==> src/rtl/matrix_elementwise_unit.sv <==
// matrix_elementwise_unit: element-wise add/sub/absdiff over a ROWS x COLS tile,
// LANES elements per cycle in row-major order, with optional clamping and abort.
module matrix_elementwise_unit #(
  parameter int ROWS   = 4,
  parameter int COLS   = 4,
  parameter int DATA_W = 8,
  parameter int LANES  = 1,
  parameter int RES_W  = DATA_W + 1
) (
  input  logic                          clk,
  input  logic                          rst_n,
  input  logic                          start,
  input  logic                          abort,
  input  logic [1:0]                    op,
  input  logic                          sat_en,
  input  logic [ROWS*COLS*DATA_W-1:0]   a_flat,
  input  logic [ROWS*COLS*DATA_W-1:0]   b_flat,
  output logic [ROWS*COLS*RES_W-1:0]    c_flat,
  output logic                          busy,
  output logic                          done
);
  localparam int N  = ROWS * COLS;
  localparam int IW = $clog2(N + 1);
  localparam logic [RES_W-1:0] MAX = {1'b0, {DATA_W{1'b1}}};
  if (N % LANES != 0 || RES_W != DATA_W + 1) begin : g_bad_params
    $error("LANES must divide ROWS*COLS and RES_W must equal DATA_W+1");
  end
  typedef enum logic {IDLE, RUN} state_t;
  state_t state, state_n;
  logic [N*DATA_W-1:0] a_q, b_q;
  logic [1:0]          op_q;
  logic                sat_q;
  logic [IW-1:0]       idx;
  logic                last, go;
  logic [RES_W-1:0]    res [LANES];
  // Arithmetic is done one bit wider than RES_W so the sign is visible for clamping.
  function automatic logic [RES_W-1:0] calc(input logic [DATA_W-1:0] a, input logic [DATA_W-1:0] b,
                                            input logic [1:0] o, input logic s);
    logic [RES_W:0] sum, dif, r;
    sum = {2'b0, a} + {2'b0, b};
    dif = {2'b0, a} - {2'b0, b};
    r   = (o == 2'b01) ? dif : (o == 2'b10) ? (dif[RES_W] ? -dif : dif) : sum;
    return !s ? r[RES_W-1:0] : r[RES_W] ? '0 : (r[RES_W-1:0] > MAX) ? MAX : r[RES_W-1:0];
  endfunction
  assign last = idx == IW'(N - LANES);
  assign go   = start && !abort;
  always_comb begin
    for (int l = 0; l < LANES; l++)
      res[l] = calc(a_q[(int'(idx) + l)*DATA_W +: DATA_W], b_q[(int'(idx) + l)*DATA_W +: DATA_W],
                    op_q, sat_q);
  end
  always_comb begin
    state_n = state;
    state_n = (state == IDLE) ? (go ? RUN : IDLE) : ((abort || last) ? IDLE : RUN);
  end
  always_ff @(posedge clk or negedge rst_n)
    if (!rst_n) state <= IDLE;
    else        state <= state_n;
  always_ff @(posedge clk or negedge rst_n)
    if (!rst_n) begin
      a_q    <= '0;
      b_q    <= '0;
      op_q   <= '0;
      sat_q  <= 1'b0;
      idx    <= '0;
      busy   <= 1'b0;
      done   <= 1'b0;
      c_flat <= '0;
    end else begin
      done <= 1'b0;
      if (state == IDLE) begin
        if (go) begin
          a_q   <= a_flat;
          b_q   <= b_flat;
          op_q  <= op;
          sat_q <= sat_en;
          idx   <= '0;
          busy  <= 1'b1;
        end
      end else if (abort) begin
        busy <= 1'b0;
        idx  <= '0;
      end else begin
        for (int l = 0; l < LANES; l++)
          c_flat[(int'(idx) + l)*RES_W +: RES_W] <= res[l];
        idx  <= last ? '0 : idx + IW'(LANES);
        busy <= !last;
        done <= last;
      end
    end
endmodule

==> config.mk <==
export PLATFORM = asap7
export DESIGN_NAME = matrix_elementwise_unit
export DESIGN_NICKNAME = d
export VERILOG_FILES = /design/src/rtl/matrix_elementwise_unit.sv
export SDC_FILE = /design/constraint.sdc
export NUM_CORES = 1
export LEC_CHECK = 0
export ABC_AREA = 1
export BUFFER_PORTS_ARGS = -buffer_cell BUFx2_ASAP7_75t_R
export CORE_UTILIZATION = 47
export CORNER = TC
export CTS_CLUSTER_DIAMETER = 25
export CTS_CLUSTER_SIZE = 24
export DETAILED_ROUTE_END_ITERATION = 10
export PLACE_DENSITY = 0.77
export SLEW_MARGIN = 15
export SYNTH_ARGS = -nofsm -noshare
export SYNTH_HDL_FRONTEND = slang
export SYNTH_SLANG_ARGS = --single-unit
==> constraint.sdc <==
# times in ps, capacitances in fF
create_clock -name clk -period 1200 [get_ports clk]
set_input_delay 240 -clock clk [delete_from_list [all_inputs] [get_ports clk]]
set_output_delay 240 -clock clk [all_outputs]
set_load 0.5 [all_outputs]
==> summary by stage <==
Logic synthesis
The mean cell area of the mapped netlist is 0.140 um^2. The Yosys warning count is 1. By instance count, the leading cell after synthesis is NOR2x1. DFFASRHQNx1 takes more of the synthesized area than any other cell. The synthesized netlist contains 42 unique library cells. The synthesized netlist occupies a cell area of 325 um^2. The area fraction in and, or, nand and nor cells after synthesis is 16.5%. In the synthesized netlist the dominant register cell turns out to be DFFASRHQNx1. The share of synthesized area in the top cell type comes to 47.9%. Summing the sequential cell areas from Yosys gives 47.9% of the chip area. By count the netlist is led by NOR2x1 (413), DFFASRHQNx1 (411), INVx1 (363). The synthesized netlist cell count is 2,316. Summing the areas of all compound-gate instances in the mapped netlist gives 25.3% of the synthesized area. The register bit total from synthesis is 411.

In the post-synthesis netlist, the biggest area contributors are DFFASRHQNx1 (48%), NOR2x1 (11%), AO21x1 (8.6%). The share of flip-flops with an asynchronous set or reset after synthesis is 100%. The xor and xnor area share after synthesis is 0.901%. The area share of fa/ha/maj cells after synthesis is 0.457%. By area, the combinational part of the netlist is dominated by compound AO/OA/AOI/OAI gates.

Clocking
The number of hold buffers added after cts is 0. TritonCTS created 21 clock buffers. In this run the deepest clock path goes through 3 buffers. Clock latency on the worst-skew pair, taken at its later pin, is 99 ps.

CTS built an H-tree with a depth of 1. The number of gates resized after CTS was 0. The cell sitting at the root of the clock tree is a BUFx8. TritonCTS built the clock tree. The clock transition at the registers of the reported paths is 19 ps. The tree built by TritonCTS fans out to 411 sinks. The post-CTS setup buffer count is 0.

Die
The number of cell rows is 97. From bottom edge to top edge, the die measures 28.3 um. The initial cell density of the core is 47.3%. The total I/O pin count is 409. The die covers 801 um^2. The placeable core region is 687 um^2. The width of the die is 28.3 um.

Placement
Summing all placed instances gives a cell area of 369 um^2. After legalization and detailed placement, the total HPWL measured 5790 um. The placer congestion estimate is 0.582. The worst setup timing slack at the placement stage is 306 ps. The quantity of I/O buffers inserted on ports is 408.

Routing
For this run, the detailed router's first-pass iteration total came to 4. The detailed router finished its first iteration with 590 violations. The detailed-routed wire length on M4 is 1230 um. Summed over all layers, the routed wires come to 7980 um. The detailed router put a total of 2780 um of wire on M2. Wire segments on M3 add up to 3730 um in the final route. The total number of vias is 23,100. After detailed routing, the number of vias per cell comes to 7.04.

The highest metal layer with signal wires is M5. After detailed routing, the number of remaining DRC violations is 0. The detailed-route wire length per cell is 2.44 um. Once detail routing completed, the nets flagged for antenna violations numbered 0.

GRT
Entering global routing, the biggest net connects 172 pins. The number of global-route vias before repair came to 20,800. In the global route stage, overall resource usage came out at 11.7%. Global routing finished with a remaining overflow of 0. The first-pass GRT wire length is 11,900 um.

Layout
The number of inserted diodes is 0. Relative to the synthesized area, the layout overhead comes to 16.1%. The area of all placed cells without fillers is 378 um^2. The filler cell count is 3,465. The ratio of cells with drive above 1 in the final layout is 18.5%. Registers take 156 um^2.

The number of nets at the end of the flow is 3,303. The multi-input combinational cells in the finished layout cover a total of 140 um^2. At the end of the flow the core is filled with cells to 54.9%.

Flow run
The tool flagged a number of max-cap violations equal to 0.

Critical path
The critical path is of the reg -> reg type. Among all stages on the critical path, the largest delay is contributed by NOR2x2. The worst reg2reg path startpoint is idx[1]$_DFFE_PN0P_. STA classifies the critical path endpoint as a flop.

The buffering stage count on the worst path with inverters included is 6. The category of cells accounting for the largest share of critical-path delay is simple AND/OR/NAND/NOR gates. STA puts the critical path data arrival time at 1011 ps. Data on the critical path is required at its endpoint by 1278 ps. The stage delay of the slowest cell on the critical path is 123 ps. Of all nets on the critical path, the largest fanout is 35. Tracing the worst setup path back leads to its startpoint at idx[1]$_DFFE_PN0P_. The kind of launch point of the worst setup path is a flop.

Timing
The count of endpoints failing hold in the final timing report came to 0. The minimum setup slack in the final design is 267 ps. For the finished layout, the period the worst path requires is 933 ps. The post-route clock period utilization is 77.8%. The headroom to the max-slew limit is 6.42%. Setup repair after global routing left no endpoint under its margin.

For the pin with the worst max-slew slack, the measured transition is 299 ps. Adding up every negative setup slack in the final design gives 0 ps. The max-slew violation count is 0. Across the routed clock network, the largest skew measured is 15.2 ps. Setup violations remaining at the end of the flow were counted as 0. The maximum frequency from static timing analysis is 1070 MHz.

Power
VDD sags by at most 0.00192 V. In this run the static leakage power is 248 nW. The total power density per cell area is 3410 nW/um^2.

Run status
The flow ran to the end, and the final reports show no timing, DRC or antenna violations.

Hold path
In this run the most critical hold path is launched from c_flat[31]$_DFFE_PN0P_. The tightest min-delay check is of the reg -> reg type.
-- layout make-up --
class / instances / share of cell area [%]
well taps: 243 / 1.88
flip-flops and latches: 411 / 41.3
tie cells: 411 / 4.76
clock inverters: 2 / 0.154
multi-input cells: 1394 / 37.1
repair buffers: 424 / 8.75
inverters: 371 / 4.37
clock buffers: 21 / 1.67
-- logic make-up (layout without fill, tap and decap cells) --
group                      after synthesis  count (layout)
DFF                                    411             411
and+or+nand+nor                        599             599
other                                    1             411
buffers and inverters                  510             818
adders and majority gates                8               8
xor gates and xnor gates                18              18
AOI/OAI and AO/OA                      769             769
-- report_power, final --
| group | leakage [nW] | internal, mW | total (mW) | switching [mW] |
|---|---|---|---|---|
| logic | 169 | 0.222 | 0.570 | 0.348 |
| registers | 68.9 | 0.415 | 0.468 | 0.0528 |
| clock network | 10.5 | 0.114 | 0.250 | 0.136 |
| total | 248 | 0.751 | 1.29 | 0.536 |
-- sequential cells by signal (all words and copies together) (netlist names) --
name    flops
busy        1
c_flat    144
b_q       128
a_q       128
state       1
sat_q       1
op_q        2
done        1
idx         5
-- per-stage QoR --
stage | total power, mW | hold WS, ps | cells
floorplan | 0.947 | 66.7 | 2726
global placement | 1.03 | 68.9 | 3250
detailed placement | 1.04 | 69.7 | 3250
CTS | 1.29 | 69.6 | 3273
global route | 1.33 | 72.1 | 3277
finish | 1.29 | 69.7 | 3277
-- layout by cell type (no fill, tap or decap), types with 5 or more instances in the layout --
cell type,instances
AND2x2,18
AND3x1,15
AO21x1,320
AO22x1,8
AOI21x1,157
AOI22x1,48
BUFx16f,18
BUFx2,407
BUFx3,7
DFFASRHQNx1,411
FAx1,6
INVx1,362
NAND2x1,123
NAND2x2,7
NOR2x1,413
OA21x2,49
OAI21x1,148
OAI22x1,34
OR2x2,6
OR3x1,5
TIEHIx1,411
XOR2x2,11
-- final timing paths --
kind / endpoint / slack [ps] / depth (start not counted)
setup / recovery: c_flat[10]$_DFFE_PN0P_ / 267 / 26
hold / removal: c_flat[31]$_DFFE_PN0P_ / 70 / 3
setup reg to reg: c_flat[10]$_DFFE_PN0P_ / 267 / 26
hold reg to reg: c_flat[31]$_DFFE_PN0P_ / 70 / 3
max in group asynchronous: a_q[60]$_DFFE_PN0P_ / 841 / 3
min in group asynchronous: c_flat[79]$_DFFE_PN0P_ / 141 / 1
-- layer usage --
metal | vias to the layer above | global-route usage, %
M2 | 12700 | 29.3
M7 | - | 0
M4 | 216 | 3.60
M3 | 1795 | 22.9
M6 | 0 | 0
M5 | 0 | 2.01
M1 | 8342 | -
-- worst reg2reg max path: stages, from the launching register on --
cell and delay [ps]:
DFFASRHQNx1 57, BUFx3 54, INVx4 129, NOR2x2 124, AOI22x1 54, AOI21x1 17
OAI21x1 31, NAND2x1 21, AND2x2 28, FAx1 21, INVx1 22, FAx1 45
OAI22x1 22, AO21x1 27, AOI21x1 14, OAI21x1 14, FAx1 25, INVx1 14
AND3x1 21, AND2x2 27, INVx1 21, OA21x2 27, OAI21x1 15, NAND2x2 26
INVx4 16, NAND2x2 29, AOI21x1 17
(Power assumes the default switching activity.)
